--- src/rtl/qspi_xip_arbiter.sv ---
// Round-robin arbiter sharing one qspi_core between an instruction-fetch port and a data port.
// Optional status-poll timeout is enabled with `define QSPI_ARB_TIMEOUT_EN (adds POLL_MAX and err_o).
module qspi_xip_arbiter #(
   parameter logic [31:0] CFG_WORD = 32'h0F20_8182,
   parameter logic [7:0]  RD_CMD   = 8'hEB,
   parameter logic [7:0]  WR_CMD   = 8'h32
`ifdef QSPI_ARB_TIMEOUT_EN
   ,
   parameter int unsigned POLL_MAX = 1024
`endif
) (
   input  logic        clk_i,
   input  logic        rst_i,
   input  logic        p0_req_i,
   input  logic [23:0] p0_addr_i,
   output logic        p0_gnt_o,
   output logic        p0_rvalid_o,
   output logic [31:0] p0_rdata_o,
   input  logic        p1_req_i,
   input  logic        p1_we_i,
   input  logic [23:0] p1_addr_i,
   input  logic [31:0] p1_wdata_i,
   output logic        p1_gnt_o,
   output logic        p1_rvalid_o,
   output logic [31:0] p1_rdata_o,
   output logic        core_we_o,
   output logic        core_re_o,
   output logic [23:0] core_addr_o,
   output logic [31:0] core_wdata_o,
   input  logic [31:0] core_rdata_i,
`ifdef QSPI_ARB_TIMEOUT_EN
   output logic        err_o,
`endif
   output logic        busy_o
);

   localparam logic [3:0] S_INIT  = 4'd0;
   localparam logic [3:0] S_IDLE  = 4'd1;
   localparam logic [3:0] S_GRANT = 4'd2;
   localparam logic [3:0] S_WDAT  = 4'd3;
   localparam logic [3:0] S_ADDR  = 4'd4;
   localparam logic [3:0] S_CMD   = 4'd5;
   localparam logic [3:0] S_START = 4'd6;
   localparam logic [3:0] S_CLRS  = 4'd7;
   localparam logic [3:0] S_POLL  = 4'd8;
   localparam logic [3:0] S_RDAT  = 4'd9;
   localparam logic [3:0] S_RESP  = 4'd10;
`ifdef QSPI_ARB_TIMEOUT_EN
   localparam logic [3:0] S_ABRT  = 4'd11;
   localparam int unsigned PCNT_W = $clog2(POLL_MAX + 1);
`endif

   localparam logic [23:0] A_CFG    = 24'h00_0000;
   localparam logic [23:0] A_WDATA  = 24'h00_0004;
   localparam logic [23:0] A_RDATA  = 24'h00_0008;
   localparam logic [23:0] A_ADDR   = 24'h00_000C;
   localparam logic [23:0] A_CMD    = 24'h00_0010;
   localparam logic [23:0] A_CTRL   = 24'h00_0014;
   localparam logic [23:0] A_STATUS = 24'h00_0018;

   logic [3:0]  state_q, state_d;
   logic        ph_q, ph_d;
   logic        prio_q, prio_d;
   logic        sel_q, sel_d;
   logic        lwe_q, lwe_d;
   logic [23:0] laddr_q, laddr_d;
   logic [31:0] lwdata_q, lwdata_d;
   logic [31:0] rbuf_q, rbuf_d;
   logic        gnt0_q, gnt0_d, gnt1_q, gnt1_d;
   logic        rv0_q, rv0_d, rv1_q, rv1_d;
   logic [31:0] rd0_q, rd0_d, rd1_q, rd1_d;
   logic        cwe_q, cwe_d, cre_q, cre_d;
   logic [23:0] caddr_q, caddr_d;
   logic [31:0] cwdata_q, cwdata_d;
   logic        busy_q, busy_d;
   logic        launch, req0, req1, win;
`ifdef QSPI_ARB_TIMEOUT_EN
   logic [PCNT_W-1:0] pcnt_q, pcnt_d;
   logic              to_q, to_d;
   logic              err_q, err_d;
`endif

   // Next-state, register-bus sequencing and response generation.
   always_comb begin
      state_d  = state_q;
      ph_d     = ph_q;
      prio_d   = prio_q;
      sel_d    = sel_q;
      lwe_d    = lwe_q;
      laddr_d  = laddr_q;
      lwdata_d = lwdata_q;
      rbuf_d   = rbuf_q;
      gnt0_d   = 1'b0;
      gnt1_d   = 1'b0;
      rv0_d    = 1'b0;
      rv1_d    = 1'b0;
      rd0_d    = rd0_q;
      rd1_d    = rd1_q;
      cwe_d    = 1'b0;
      cre_d    = 1'b0;
      caddr_d  = caddr_q;
      cwdata_d = cwdata_q;
      launch   = 1'b0;
`ifdef QSPI_ARB_TIMEOUT_EN
      pcnt_d   = pcnt_q;
      to_d     = to_q;
      err_d    = 1'b0;
`endif
      // A port whose completion pulse is showing is still holding req for the finished transfer.
      req0 = p0_req_i && !rv0_q;
      req1 = p1_req_i && !rv1_q;
      win  = (req0 && req1) ? prio_q : req1;

      case (state_q)
         S_INIT: begin
            if (!ph_q) begin
               ph_d     = 1'b1;
               cwe_d    = 1'b1;
               caddr_d  = A_CFG;
               cwdata_d = CFG_WORD;
            end else begin
               ph_d    = 1'b0;
               state_d = S_IDLE;
            end
         end
         S_IDLE: begin
            if (req0 || req1) begin
               state_d  = S_GRANT;
               sel_d    = win;
               gnt0_d   = !win;
               gnt1_d   = win;
               lwe_d    = win ? p1_we_i : 1'b0;
               laddr_d  = win ? p1_addr_i : p0_addr_i;
               lwdata_d = win ? p1_wdata_i : 32'h0;
            end
         end
         S_GRANT: begin
            state_d = lwe_q ? S_WDAT : S_ADDR;
            ph_d    = 1'b0;
            launch  = 1'b1;
`ifdef QSPI_ARB_TIMEOUT_EN
            pcnt_d  = '0;
            to_d    = 1'b0;
`endif
         end
`ifdef QSPI_ARB_TIMEOUT_EN
         S_WDAT, S_ADDR, S_CMD, S_START, S_CLRS, S_ABRT: begin
`else
         S_WDAT, S_ADDR, S_CMD, S_START, S_CLRS: begin
`endif
            if (!ph_q) begin
               ph_d = 1'b1;
            end else begin
               ph_d   = 1'b0;
               launch = 1'b1;
               case (state_q)
                  S_WDAT:  state_d = S_ADDR;
                  S_ADDR:  state_d = S_CMD;
                  S_CMD:   state_d = S_START;
                  S_START: state_d = S_CLRS;
                  S_CLRS:  state_d = S_POLL;
                  default: begin
                     state_d = S_RESP;
                     launch  = 1'b0;
                  end
               endcase
            end
         end
         S_POLL: begin
            if (!ph_q) begin
               ph_d = 1'b1;
            end else begin
               ph_d   = 1'b0;
               launch = 1'b1;
               if (core_rdata_i[0]) begin
`ifdef QSPI_ARB_TIMEOUT_EN
                  if (32'(pcnt_q) + 32'd1 >= POLL_MAX) begin
                     state_d = S_ABRT;
                     to_d    = 1'b1;
                     rbuf_d  = 32'hDEAD_BEEF;
                  end else begin
                     pcnt_d  = pcnt_q + PCNT_W'(1);
                     state_d = S_POLL;
                  end
`else
                  state_d = S_POLL;
`endif
               end else begin
                  state_d = S_RDAT;
               end
            end
         end
         // Writes spend this slot idle so both directions share the same response timing.
         S_RDAT: begin
            if (!ph_q) begin
               ph_d = 1'b1;
            end else begin
               ph_d    = 1'b0;
               rbuf_d  = lwe_q ? 32'h0 : core_rdata_i;
               state_d = S_RESP;
            end
         end
         S_RESP: begin
            state_d = S_IDLE;
            prio_d  = !sel_q;
            rv0_d   = !sel_q;
            rv1_d   = sel_q;
            if (sel_q) rd1_d = rbuf_q;
            else       rd0_d = rbuf_q;
`ifdef QSPI_ARB_TIMEOUT_EN
            err_d   = to_q;
`endif
         end
         default: state_d = S_IDLE;
      endcase

      if (launch) begin
         case (state_d)
            S_WDAT:  begin cwe_d = 1'b1; caddr_d = A_WDATA; cwdata_d = lwdata_q;         end
            S_ADDR:  begin cwe_d = 1'b1; caddr_d = A_ADDR;  cwdata_d = {8'h00, laddr_q}; end
            S_CMD:   begin
               cwe_d    = 1'b1;
               caddr_d  = A_CMD;
               cwdata_d = {24'h0, (lwe_q ? WR_CMD : RD_CMD)};
            end
            S_START: begin cwe_d = 1'b1; caddr_d = A_CTRL;  cwdata_d = 32'h21; end
            S_CLRS:  begin cwe_d = 1'b1; caddr_d = A_CTRL;  cwdata_d = 32'h20; end
`ifdef QSPI_ARB_TIMEOUT_EN
            S_ABRT:  begin cwe_d = 1'b1; caddr_d = A_CTRL;  cwdata_d = 32'h00; end
`endif
            S_POLL:  begin cre_d = 1'b1; caddr_d = A_STATUS; end
            S_RDAT:  begin
               if (!lwe_q) begin
                  cre_d   = 1'b1;
                  caddr_d = A_RDATA;
               end
            end
            default: ;
         endcase
      end

      busy_d = (state_d != S_IDLE);
   end

   always_ff @(posedge clk_i or posedge rst_i) begin
      if (rst_i) begin
         state_q  <= S_INIT;
         ph_q     <= 1'b0;
         prio_q   <= 1'b0;
         sel_q    <= 1'b0;
         lwe_q    <= 1'b0;
         laddr_q  <= 24'h0;
         lwdata_q <= 32'h0;
         rbuf_q   <= 32'h0;
         gnt0_q   <= 1'b0;
         gnt1_q   <= 1'b0;
         rv0_q    <= 1'b0;
         rv1_q    <= 1'b0;
         rd0_q    <= 32'h0;
         rd1_q    <= 32'h0;
         cwe_q    <= 1'b0;
         cre_q    <= 1'b0;
         caddr_q  <= 24'h0;
         cwdata_q <= 32'h0;
         busy_q   <= 1'b0;
`ifdef QSPI_ARB_TIMEOUT_EN
         pcnt_q   <= '0;
         to_q     <= 1'b0;
         err_q    <= 1'b0;
`endif
      end else begin
         state_q  <= state_d;
         ph_q     <= ph_d;
         prio_q   <= prio_d;
         sel_q    <= sel_d;
         lwe_q    <= lwe_d;
         laddr_q  <= laddr_d;
         lwdata_q <= lwdata_d;
         rbuf_q   <= rbuf_d;
         gnt0_q   <= gnt0_d;
         gnt1_q   <= gnt1_d;
         rv0_q    <= rv0_d;
         rv1_q    <= rv1_d;
         rd0_q    <= rd0_d;
         rd1_q    <= rd1_d;
         cwe_q    <= cwe_d;
         cre_q    <= cre_d;
         caddr_q  <= caddr_d;
         cwdata_q <= cwdata_d;
         busy_q   <= busy_d;
`ifdef QSPI_ARB_TIMEOUT_EN
         pcnt_q   <= pcnt_d;
         to_q     <= to_d;
         err_q    <= err_d;
`endif
      end
   end

   assign p0_gnt_o     = gnt0_q;
   assign p0_rvalid_o  = rv0_q;
   assign p0_rdata_o   = rd0_q;
   assign p1_gnt_o     = gnt1_q;
   assign p1_rvalid_o  = rv1_q;
   assign p1_rdata_o   = rd1_q;
   assign core_we_o    = cwe_q;
   assign core_re_o    = cre_q;
   assign core_addr_o  = caddr_q;
   assign core_wdata_o = cwdata_q;
   assign busy_o       = busy_q;
`ifdef QSPI_ARB_TIMEOUT_EN
   assign err_o        = err_q;
`endif

endmodule

--- config.mk ---
export PLATFORM = asap7
export DESIGN_NAME = qspi_xip_arbiter
export DESIGN_NICKNAME = d
export VERILOG_FILES = /design/src/rtl/qspi_xip_arbiter.sv
export SDC_FILE = /design/constraint.sdc
export NUM_CORES = 1
export LEC_CHECK = 0
export BUFFER_PORTS_ARGS = -buffer_cell BUFx4_ASAP7_75t_R
export CORE_MARGIN = 1.5
export CORE_UTILIZATION = 62
export CORNER = WC
export CTS_BUF_LIST = BUFx2_ASAP7_75t_R
export CTS_CLUSTER_SIZE = 10
export DETAILED_ROUTE_END_ITERATION = 7
export PLACE_DENSITY = 0.89
export SLEW_MARGIN = 30
export SYNTH_ARGS = -nofsm -noshare
export SYNTH_HDL_FRONTEND = slang
export SYNTH_SLANG_ARGS = --single-unit
--- constraint.sdc ---
# times in ps, capacitances in fF
create_clock -name clk_i -period 2910 [get_ports clk_i]
set_input_delay 145.5 -clock clk_i [delete_from_list [all_inputs] [get_ports clk_i]]
set_output_delay 145.5 -clock clk_i [all_outputs]
set_load 0.5 [all_outputs]
# Word level (Yosys, flattened, before mapping)
# Cells that the tools add are included.
word_totals:
  regBits: 223
  input_bits: 117
  output_inout_bits: 127
op_classes:
  n_eq_ne: 18
  mux: 40
  bitwise: 1
  reduce_logical: 19
ops:
  columns: ["op", "count"]
  rows:
  - ["$mux 32", 5]
  - ["$pmux 32 s5", 1]
  - ["$pmux 24 s6", 1]
  - ["$mux 24", 5]
  - ["$eq 4x3->1 const B", 8]
  - ["$pmux 4 s6", 1]
  - ["$eq 4x4->1 const B", 5]
  - ["$mux 4", 5]
  - ["$pmux 4 s5", 1]
  - ["$mux 1", 16]
  - ["$eq 4x2->1 const B", 3]
  - ["$reduce_or 5->1", 2]
  - ["$mux 8", 1]
  - ["$reduce_and 2->1", 4]
  - ["$reduce_or 8->1", 1]
  - ["$pmux 1 s2", 3]
  - ["$reduce_or 6->1", 1]
  - ["$eq 4x1->1 const B", 1]
  - ["$logic_not 1->1", 4]
  - ["$logic_not 4->1", 1]
  - ["$ne 4x1->1 const B", 1]
  - ["$logic_and 1x1->1", 3]
  - ["$mux 3", 1]
  - ["$reduce_bool 2->1", 1]
  - ["3 further kinds", 3]

# Logic depth before layout (Yosys ltp)
# Gate-level depths: netlist of run 1.
depth:
  ltp_word: 9
  mapped_depth: 11
  ltp_nobuf: 8

# Worst setup path after synthesis of run 1
# No wires, ideal clock.
synth_path:
  path_type: "input -> register"
  startpoint: "in p1_req_i"
  endpoint: "reg caddr_q[10], in the netlist core_addr_o[10]"
  arrival_time_ps: 506.6
  path_slack_ps: 2367.0
  cell_stages: 9
  n_path_buf: 1
  path_cell_list: "AO22x1 OR4x1 OA21x2 AND2x4 INVx4 AND4x1 AOI21x1 BUFx6f NOR2x2"
synth_via:
  elab_chain_cells: 8
  word_cells_on_any_way: 14
  classes_between: "eq/ne: 7; mux: 4; reduce/logical: 3"
synth_lines:
  columns: ["element", "line", "source"]
  rows:
  - ["start, declared", "19", "input logic p1_req_i,"]
  - ["$logic_and 1x1->1 *", "111", "req1 = p1_req_i && !rv1_q;"]
  - ["$logic_or 1x1->1 *", "127", "if (req0 || req1) begin"]
  - ["$mux 4 *", "127", null]
  - ["$pmux 4 s6 *", "114", "case (state_q)"]
  - ["net state_d[0]", "61", "logic [3:0] state_q, state_d;"]
  - ["$eq 4x3->1", "218", "case (state_d)"]
  - ["$reduce_or 2->1 (no source line)", null, null]
  - ["$pmux 24 s6 *", "218", null]
  - ["$mux 24 *", "217", "if (launch) begin"]
  - ["net caddr_d[10]", "73", "logic [23:0] caddr_q, caddr_d;"]
  - ["end signal, assigned", "288", "caddr_q <= caddr_d;"]
  - ["end, declared", "73", null]
# Mark *: on every way through the listed nets, which the timed path passes. The rest lies on a longest branch.
# A chain may end at the register's enable or synchronous reset.

# Final worst setup path of run 1
layout_path:
  startpoint: "reg state_q[0]"
  endpoint: "reg caddr_q[2], in the netlist core_addr_o[2]"
layout_via:
  elab_chain_cells: 8
  word_cells_on_any_way: 32
  classes_between: "eq/ne: 16; mux: 12; reduce/logical: 4"
layout_lines:
  columns: ["element", "line", "source"]
  rows:
  - ["start, declared", "61", null]
  - ["start signal, assigned", "272", "state_q <= state_d;"]
  - ["$eq 4x3->1 or $eq 4x2->1 (tied branches)", "114, 156", null]
  - ["$pmux 4 s5", "156", "case (state_q)"]
  - ["$mux 4", "151", "if (!ph_q) begin"]
  - ["$pmux 4 s6", "114", null]
  - ["$eq 4x3->1", "218", null]
  - ["$reduce_or 2->1 (no source line)", null, null]
  - ["$pmux 24 s6", "218", null]
  - ["$mux 24 *", "217", null]
  - ["net caddr_d[2]", "73", null]
# Marked as above.

==> flow_metrics.py, run 1 <==
metrics = {
    "status": {
        "status": "finished clean",
    },
    "global_routing": {
        "grt_start_max_net_pins": 78,
        "overflow": 0,
        "grt_pass1_vias": 10100,
        "grt.total_usage_pct": 11.8,
        "grt_pass1_wl_um": 5300,
    },
    "clock_network": {
        "cts_buffer_depth": 3,
        "cts-root-buf": "BUFx2",
        "ctsResizeCount": 0,
        "cts_tree": "done",
        "ctsHoldBuffers": 0,
        "clk_latency_ps": 142,
        "numCtsBuffers": 39,
        "htreeDepth": 2,
        "clk_pin_slew_worst_paths_ps": 43,
        "postCtsSetupBuffers": 0,
        "cts_sinks": 223,
    },
    "timing": {
        "tightest_slew_ps": 218,
        "rsz0062_at_grt": "false",
        "whs_ps": 40.2,
        "finalSetupViolCount": 0,
        "clock.fmax_mhz": 1310,
        "drv_slew": 0,
        "fin_crit_sh_pct": 26.2,
        "fin_crit_ps": 763,
        "final.setup_skew_ps": 18.2,
        "final.setup.tns_ps": 0,
        "slew_headroom_pct": 31.8,
        "finalHoldViolations": 0,
    },
    "hold_path": {
        "whs_path_depth": 2,
        "hold_path_class": "input port to register",
    },
    "route": {
        "drc": 0,
        "totalWireLength_um": 3440,
        "vias_per_cell": 6.95,
        "vias": 10900,
        "routedWlPerCell_um": 2.19,
        "firstDrtPassIters": 4,
        "dr.first_iter.drc_count": 368,
        "drtAntennaViolNets": 0,
    },
    "logic_synthesis": {
        "synth_cell_types": 42,
        "synth-seq-cells": 223,
        "syn_area_um2": 150,
        "synth_ff_type": "DFFASRHQNx1",
        "yosysTopAreaCellShare_pct": 56.3,
        "synthTopCellsByCount": "230 x INVx1, 223 x DFFASRHQNx1, 82 x AO22x1, 74 x OR3x1, 69 x OA21x2",
        "avgSynthCellArea_um2": 0.154,
        "synth_cells": 976,
        "async_reset_ff_share_pct": 100,
        "synth_seq_area_share_pct": 56.3,
        "synth_most_common_cell": "INVx1",
        "ys_warn_count": 1,
        "yosys.area.top_type": "DFFASRHQNx1",
        "synth.area.top_cells": "DFFASRHQNx1 56%, AO22x1 7.2%, INVx1 6.7%, OA21x2 4.7%, OR3x1 4.3%",
    },
    "worst_setup_path": {
        "critPathMostFrequentCell": "BUFx2",
        "crit_path_end_kind": "register",
        "path_depth": 9,
        "arrival_ps": 867,
        "cp_num_buf_inv": 3,
        "worstPathRequired_ps": 3014,
        "critPathSlowestCell": "DFFASRHQNx1",
        "path_cells": "INVx1 > AND3x1 > BUFx2 > NAND2x2 > AND3x2 > AND4x1 > AOI21x1 > BUFx2 > OAI22x1",
        "critical_path.max_stage_delay_ps": 142,
        "cp-start-kind": "register",
        "cp_top_family": "simple AND/OR/NAND/NOR gates",
        "cp_max_fo": 26,
        "reg2regPathDepth": 9,
        "worstSetupPathType": "register to register",
    },
    "die": {
        "dieArea_um2": 345,
        "rows": 57,
        "core_um2": 239,
        "pin_count": 244,
        "chipWidth_um": 18.6,
        "initial_utilization_pct": 62.8,
        "die_h_um": 18.6,
    },
    "power_and_ir_drop": {
        "ir_worst_vdd_mv": 0.731,
        "swShare_pct": 37.4,
        "p_switching_uw": 109,
        "combPwrFrac_pct": 47.0,
        "power.internal_uw": 182,
        "powerDensity_nw_per_um2": 1550,
        "p_leak_nw": 1950,
        "p_clk_share_pct": 13.6,
        "seqPwrFrac_pct": 39.4,
    },
    "place": {
        "dpl_cell_area_um2": 184,
        "gp_congestion": 0.569,
        "hpwlAfterDp_um": 2540,
        "portBuffers": 243,
    },
    "run": {
        "drv_cap": 0,
    },
    "layout": {
        "fin_area_um2": 189,
        "postLayoutCoreUtil_pct": 79.2,
        "nets": 1548,
        "drive_above_1_share_pct": 31.6,
        "diodes": 0,
        "area_growth_pct": 26.1,
    },
}
[power groups by stage]
stage | clock network (mW) | registers, mW | logic, mW
after floorplan | 0 | 0.114 | 0.108
after global placement | 0 | 0.117 | 0.133
after detailed placement | 0 | 0.117 | 0.136
after CTS | 0.0400 | 0.115 | 0.137
after global routing | 0.0426 | 0.117 | 0.144
final | 0.0400 | 0.115 | 0.138
[through the flow]
step,cells,power [mW],worst slack (ps)
2_1_floorplan,1198,0.222,1685
3_3_place_gp,1493,0.250,2177
3_5_place_dp,1500,0.253,2167
4_1_cts,1564,0.292,2158
5_1_grt,1568,0.303,2123
6_report,1568,0.293,2147
[cell usage in the layout (no fill, tap or decap), drive strengths merged]
cell	instances
OR3	74
BUF	323
TIEHI	223
AND4	2
OAI21	9
OA221	3
AO32	13
AND5	1
AND3	42
INV	242
OAI22	22
OA222	6
AO221	2
XNOR2	1
DFFASRHQN	223
OR5	1
OR2	1
OR4	5
AOI21	3
OA211	3
OA31	1
AO22	82
NOR2	27
NAND3	2
AND2	13
AO211	1
AOI22	1
OA21	69
AO21	44
NAND2	15
[final timing paths]
| path | from | to | slack [ps] |
|---|---|---|---|
| worst min-delay path | p1_wdata_i[12] | lwdata_q[12] | 40 |
| max in group asynchronous | rst_i | rbuf_q[18] | 2586 |
| worst max-delay path | state_q[0] | core_addr_o[2] | 2147 |
| min in group asynchronous | rst_i | rbuf_q[28] | 58 |
| worst max register to register | state_q[0] | core_addr_o[2] | 2147 |
| worst min register to register | lwdata_q[27] | core_wdata_o[27] | 74 |
[worst register-to-register path: stages (launching register included)]
cell and delay [ps]:
DFFASRHQNx1 142, INVx1 80, AND3x1 43, BUFx2 69, NAND2x2 93, AND3x2 89
AND4x1 57, AOI21x1 20, BUFx2 93, OAI22x1 40
[registers in the layout, indices dropped and copies added (netlist names), 4 cells and up]
name and flops:
laddr_q 24, core_wdata_o 32, lwdata_q 32, p0_rdata_o 32
rbuf_q 32, state_q 4, core_addr_o 24, p1_rdata_o 32
[logic make-up (layout without fill, tap and decap cells)]
family | count (synthesis) | in the layout | share of synthesized area (%)
buf+inv | 309 | 565 | 11.1
compound gates | 259 | 259 | 20.5
flops | 223 | 223 | 56.3
xor+xnor | 1 | 1 | 0.107
simple gates | 183 | 183 | 12.0
other cells | 1 | 223 | 0.0291
[layout make-up]
type | instances | area, um^2
Clock buffer | 56 | 4.08
Clock inverter | 8 | 0.467
Tap cell | 114 | 3.32
Sequential cell | 223 | 84.5
Timing Repair Buffer | 267 | 27.9
Inverter | 234 | 10.4
Tie cell | 223 | 9.75
Multi-Input combinational cell | 443 | 49.0
Fill cell | 1093 | 49.9
[per-layer routing]
| layer | vias to the layer above | wire length, um | GRT usage (%) |
|---|---|---|---|
| M1 | 3886 | - | - |
| M2 | 5842 | 1030 | 25.5 |
| M3 | 995 | 1690 | 24.2 |
| M4 | 171 | 567 | 5.27 |
| M5 | 2 | 152 | 3.36 |
| M6 | 0 | 0 | 0 |
| M7 | - | 0 | 0 |
Note: power is estimated with default switching activity, not from simulation.
==> run 2, diff against run 1 <==
Settings changed: CORE_UTILIZATION 62 to 57, PLACE_DENSITY 0.89 to 0.83.
Clock period 2910 ps to 730 ps, I/O delays scaled along.
==> run 2 against run 1 <==
Global-route usage rose by 1.1 points. Worst hold slack got worse by 26 ps. Sequential power rose to 4.0 times the previous value. Worst setup slack got worse by 2100 ps. Via count rose by 17%. Utilization rose by 3.4 points. First-iteration DRC count fell by 35%. Final cell count rose by 21%. Critical endpoint unchanged. Largest cell class unchanged.
==> flow_metrics.py, run 2 (synthesis gave the netlist of run 1 again) <==
metrics = {
    "layout": {
        "area_growth_pct": 41.8,
        "drive_above_1_share_pct": 43.9,
        "final_cell_mix": "386 x BUFx2, 243 x BUFx4, 228 x INVx1, 223 x DFFASRHQNx1, 223 x TIEHIx1",
        "layout_commonest_cell": "BUFx2",
        "diodes": 0,
        "postLayoutCoreUtil_pct": 82.5,
        "nets": 1877,
    },
    "timing": {
        "finalHoldViolations": 0,
        "rsz0062_at_grt": "false",
        "final.setup_skew_ps": 16.9,
        "slew_headroom_pct": 33.5,
        "clock.fmax_mhz": 1540,
        "fin_crit_ps": 650,
        "fin_crit_sh_pct": 89.0,
        "final.setup.tns_ps": 0,
        "tightest_slew_ps": 213,
        "worst_slack_ps": 80.3,
        "drv_slew": 0,
        "finalSetupViolCount": 0,
    },
    "worst_setup_path": {
        "reg2regPathDepth": 8,
        "cp_max_fo": 23,
        "r2r-end": "core_addr_o[2]",
        "worstPathRequired_ps": 830,
        "arrival_ps": 750,
        "cp-start-kind": "register",
        "rrSetupSlack_ps": 80,
        "crit_end": "core_addr_o[2]",
        "r2r_start": "state_q[2]",
        "startpoint": "state_q[2]",
        "crit_path_end_kind": "register",
        "worstSetupPathType": "register to register",
    },
    "clock_network": {
        "cts-root-buf": "BUFx2",
        "cts_tree": "done",
        "clk_pin_slew_worst_paths_ps": 42,
        "ctsResizeCount": 0,
        "cts_buffer_depth": 3,
        "numCtsBuffers": 39,
        "cts_sinks": 223,
        "ctsHoldBuffers": 266,
        "clk_latency_ps": 143,
        "postCtsSetupBuffers": 0,
        "htreeDepth": 2,
    },
    "die": {
        "die_h_um": 19.2,
        "core_um2": 258,
        "initial_utilization_pct": 58.2,
        "pin_count": 244,
        "dieArea_um2": 370,
        "rows": 59,
        "chipWidth_um": 19.2,
    },
    "power_and_ir_drop": {
        "ir_worst_vdd_mv": 3.99,
        "p_leak_nw": 2290,
        "total_power_mw": 1.23,
        "powerDensity_nw_per_um2": 5770,
    },
    "route": {
        "drtAntennaViolNets": 0,
        "vias": 12800,
        "totalWireLength_um": 4240,
        "firstDrtPassIters": 4,
        "drc": 0,
        "routedWlPerCell_um": 2.24,
        "dr.first_iter.drc_count": 238,
        "vias_per_cell": 6.75,
    },
    "global_routing": {
        "overflow": 0,
        "grt.total_usage_pct": 12.9,
        "grt_start_max_net_pins": 79,
        "grt_pass1_vias": 11600,
        "grt_pass1_wl_um": 6170,
    },
    "hold_path": {
        "hold_path_class": "input port to register",
        "min_from": "p1_wdata_i[18]",
        "whs_path_depth": 5,
    },
    "place": {
        "hpwlAfterDp_um": 2580,
        "gp_congestion": 0.559,
        "portBuffers": 243,
        "dpl_worst_slack_ps": 99.4,
    },
    "run": {
        "drv_cap": 0,
    },
    "status": {
        "status": "finished clean",
    },
}
[run 2: changes by cell type in the layout (fill, tap and decap cells not counted)]
cell / previous run / this run
BUFx10: 0 / 2
BUFx2: 66 / 386
BUFx3: 3 / 4
BUFx4: 244 / 243
BUFx6f: 2 / 1
INVx2: 11 / 7
INVx3: 1 / 2
INVx5: 1 / 0
INVx6: 0 / 1
[run 2: final cells by class]
type | count | area (um^2)
clock buffer | 48 | 3.50
clock inverter | 5 | 0.306
fill | 1025 | 45.1
inverter | 234 | 10.4
multi-input combinational | 443 | 49.0
sequential | 223 | 84.5
tap | 118 | 3.44
tie | 223 | 9.75
timing repair buffer | 596 | 52.1
[run 2: critical path: stages (launching register included)]
cell and delay [ps]:
DFFASRHQNx1 165, AND2x4 64, AND3x1 38, NAND2x2 57, AND3x2 83, AND4x1 56, AOI21x1 16, BUFx5 87
OAI22x1 37
[run 2: where the power goes]
part           switching, mW  leakage, nW  internal [mW]
Sequential            0.0573          467          0.400
Combinational          0.309         1780          0.311
Clock                 0.0964         49.2         0.0524
[run 2: per-stage QoR]
| stage | cells | hold WS (ps) | cell area (um^2) |
|---|---|---|---|
| CTS | 1826 | 0.0853 | 208 |
| global route | 1890 | -0.626 | 213 |
| finish | 1890 | 14.0 | 213 |
| floorplan | 1198 | 45.9 | 160 |
| global placement | 1501 | 81.1 | 183 |
| detailed placement | 1507 | 74.5 | 185 |
[run 2: worst min-delay path by stage]
stage	slack [ps]	endpoint
finish	14	lwdata_q[18]
global route	-0.6	lwdata_q[18]
CTS	0.09	rbuf_q[3]
detailed placement	75	p0_rdata_o[21]
global placement	81	core_wdata_o[24]
floorplan	46	lwdata_q[0]
[run 2: metal layers]
metal  global-route usage, %  routed length (um)  up-vias
M3                      28.8                2270     1237
M4                      5.15                 641      195
M1                         -                   -     4533
M5                      2.94                 161        0
M6                         0                   0        0
M2                      26.2                1160     6792
M7                         0                   0        -
==> run 3, diff against run 2 <==
Settings changed: CELL_PAD_IN_SITES_DETAIL_PLACEMENT from default to 1, CELL_PAD_IN_SITES_GLOBAL_PLACEMENT from default to 1, CORE_UTILIZATION 57 to 46, PLACE_DENSITY 0.83 to default, PLACE_DENSITY_LB_ADDON from default to 0.1.
==> run 3 against run 2 <==
Total power increased by 4.3%. Worst setup slack worse by 15 ps. Count of clock-buffer cells in the layout grew 14. Worst hold slack worse by 1.9 ps. Register-to-register slack worse by 15 ps. Non-clock buffer count is 6 higher. Die area up 20%. Sequential cell count unchanged. Global-route usage decreased by 0.22 points. Critical endpoint is now core_addr_o[0]. Highest routed layer unchanged.
==> flow_metrics.py, run 3 (synthesis gave the netlist of run 1 again) <==
metrics = {
    "status": {
        "status": "finished clean",
    },
    "worst_setup_path": {
        "arrival_ps": 763,
        "worstPathRequired_ps": 829,
        "critPathSlowestCell": "DFFASRHQNx1",
        "path_cells": "INVx1 > AND3x1 > NAND2x2 > AND3x2 > AND4x1 > AOI21x1 > BUFx2 > NOR2x1",
        "cp_max_fo": 16,
        "worstSetupPathType": "register to register",
        "crit_path_end_kind": "register",
        "cp_top_family": "simple AND/OR/NAND/NOR gates",
        "cp-start-kind": "register",
        "critical_path.max_stage_delay_ps": 141,
        "cp_num_buf_inv": 2,
    },
    "route": {
        "vias": 13400,
        "wl_m4_um": 680,
        "drc": 0,
        "totalWireLength_um": 5160,
        "drtAntennaViolNets": 0,
        "dr_wl_m3_um": 2710,
        "firstDrtPassIters": 6,
        "dr.first_iter.drc_count": 273,
        "routedWlPerCell_um": 2.68,
        "vias_per_cell": 6.94,
        "drt-m2-wl_um": 1550,
    },
    "layout": {
        "diodes": 0,
        "layout_commonest_cell": "BUFx2",
        "area_growth_pct": 43.2,
        "drive_above_1_share_pct": 44.6,
        "nets": 1885,
        "postLayoutCoreUtil_pct": 66.9,
        "fin_area_um2": 215,
        "final_cell_mix": "406 x BUFx2, 244 x BUFx4, 228 x INVx1, 223 x DFFASRHQNx1, 223 x TIEHIx1",
        "fillerInstances": 2498,
    },
    "global_routing": {
        "grt_start_max_net_pins": 80,
        "grt.total_usage_pct": 12.7,
        "overflow": 0,
        "grt_pass1_wl_um": 7080,
        "grt_pass1_vias": 12400,
    },
    "timing": {
        "tightest_slew_ps": 228,
        "final.setup_skew_ps": 20.9,
        "fin_crit_sh_pct": 91.0,
        "slew_headroom_pct": 28.6,
        "fin_crit_ps": 664,
        "clock.fmax_mhz": 1510,
        "finalSetupViolCount": 0,
        "whs_ps": 12.1,
        "rsz0062_at_grt": "false",
        "finalHoldViolations": 0,
        "drv_slew": 0,
        "final.setup.tns_ps": 0,
    },
    "clock_network": {
        "cts_tree": "done",
        "clk_pin_slew_worst_paths_ps": 43,
        "numCtsBuffers": 41,
        "htreeDepth": 2,
        "cts_sinks": 223,
        "ctsResizeCount": 0,
        "cts_buffer_depth": 3,
        "clk_latency_ps": 147,
        "cts-root-buf": "BUFx2",
    },
    "die": {
        "initial_utilization_pct": 46.7,
        "rows": 66,
        "die_h_um": 21.1,
        "pin_count": 244,
        "core_um2": 321,
        "chipWidth_um": 21.1,
        "dieArea_um2": 444,
    },
    "power_and_ir_drop": {
        "p_leak_nw": 2350,
        "combPwrFrac_pct": 50.2,
        "ir_worst_vdd_mv": 2.39,
        "total_power_mw": 1.28,
        "seqPwrFrac_pct": 36.1,
        "swShare_pct": 38.9,
        "power.internal_uw": 781,
        "p_clk_share_pct": 13.7,
        "powerDensity_nw_per_um2": 5960,
        "p_switching_uw": 498,
    },
    "run": {
        "drv_cap": 0,
    },
    "hold_path": {
        "hold_path_class": "input port to register",
    },
    "place": {
        "gp_congestion": 0.554,
        "portBuffers": 243,
        "dpl_cell_area_um2": 185,
        "hpwlAfterDp_um": 2740,
    },
}
==> run 3: cell count changes in the layout (fill, tap and decap cells not counted), sizes merged <==
cell,previous run,this run
INV,239,242
BUF,644,664
==> run 3: stage by stage <==
stage               cells  setup WS (ps)
floorplan            1198            167
global placement     1516           93.0
detailed placement   1520           83.8
CTS                  1883           76.5
global route         1927           49.6
finish               1927           65.7
==> run 3: power groups by stage <==
stage	combinational (mW)	sequential (mW)	clock, mW
2_1_floorplan	0.428	0.450	0
3_5_place_dp	0.549	0.464	0
6_report	0.644	0.463	0.176
3_3_place_gp	0.542	0.462	0
4_1_cts	0.611	0.457	0.172
5_1_grt	0.668	0.467	0.185
==> run 3: path summary, 6_finish.rpt <==
path                       cells after the start  slack, ps          from          endpoint
setup / recovery                               8         66    state_q[0]    core_addr_o[0]
hold / removal                                 5         12  p1_addr_i[5]        laddr_q[5]
setup reg to reg                               8         66    state_q[0]    core_addr_o[0]
hold reg to reg                                1         81  lwdata_q[28]  core_wdata_o[28]
max in group asynchronous                      7        538         rst_i   core_addr_o[10]
min in group asynchronous                      6         18         rst_i    p0_rdata_o[23]
==> run 3: what timing repair did <==
action	CTS	global route
setup buffers	0	0
hold endpoints to repair	255	38
hold buffers	293	38
==> run 3: worst reg2reg max path: stages (launching register included) <==
cell and delay, ps:
DFFASRHQNx1 141, INVx1 77, AND3x1 52, NAND2x2 58, AND3x2 84, AND4x1 58
AOI21x1 21, BUFx2 94, NOR2x1 31
==> run 3: layout make-up <==
cell class / count / area, um^2 / share of cell area, %
Clock buffer: 62 / 4.52 / 2.10
Clock inverter: 8 / 0.496 / 0.230
Multi-Input combinational cell: 443 / 49.0 / 22.8
Tap cell: 132 / 3.85 / 1.79
Tie cell: 223 / 9.75 / 4.53
Sequential cell: 223 / 84.5 / 39.3
Inverter: 234 / 10.4 / 4.85
Timing Repair Buffer: 602 / 52.6 / 24.4
==> run 3: layer usage <==
layer / global-route usage, % / vias up / share of wire, %
M7: 0 / - / 0
M1: - / 4564 / -
M5: 2.91 / 0 / 4.2
M6: 0 / 0 / 0
M2: 25.5 / 7389 / 30
M4: 5.10 / 213 / 13
M3: 28.3 / 1213 / 53
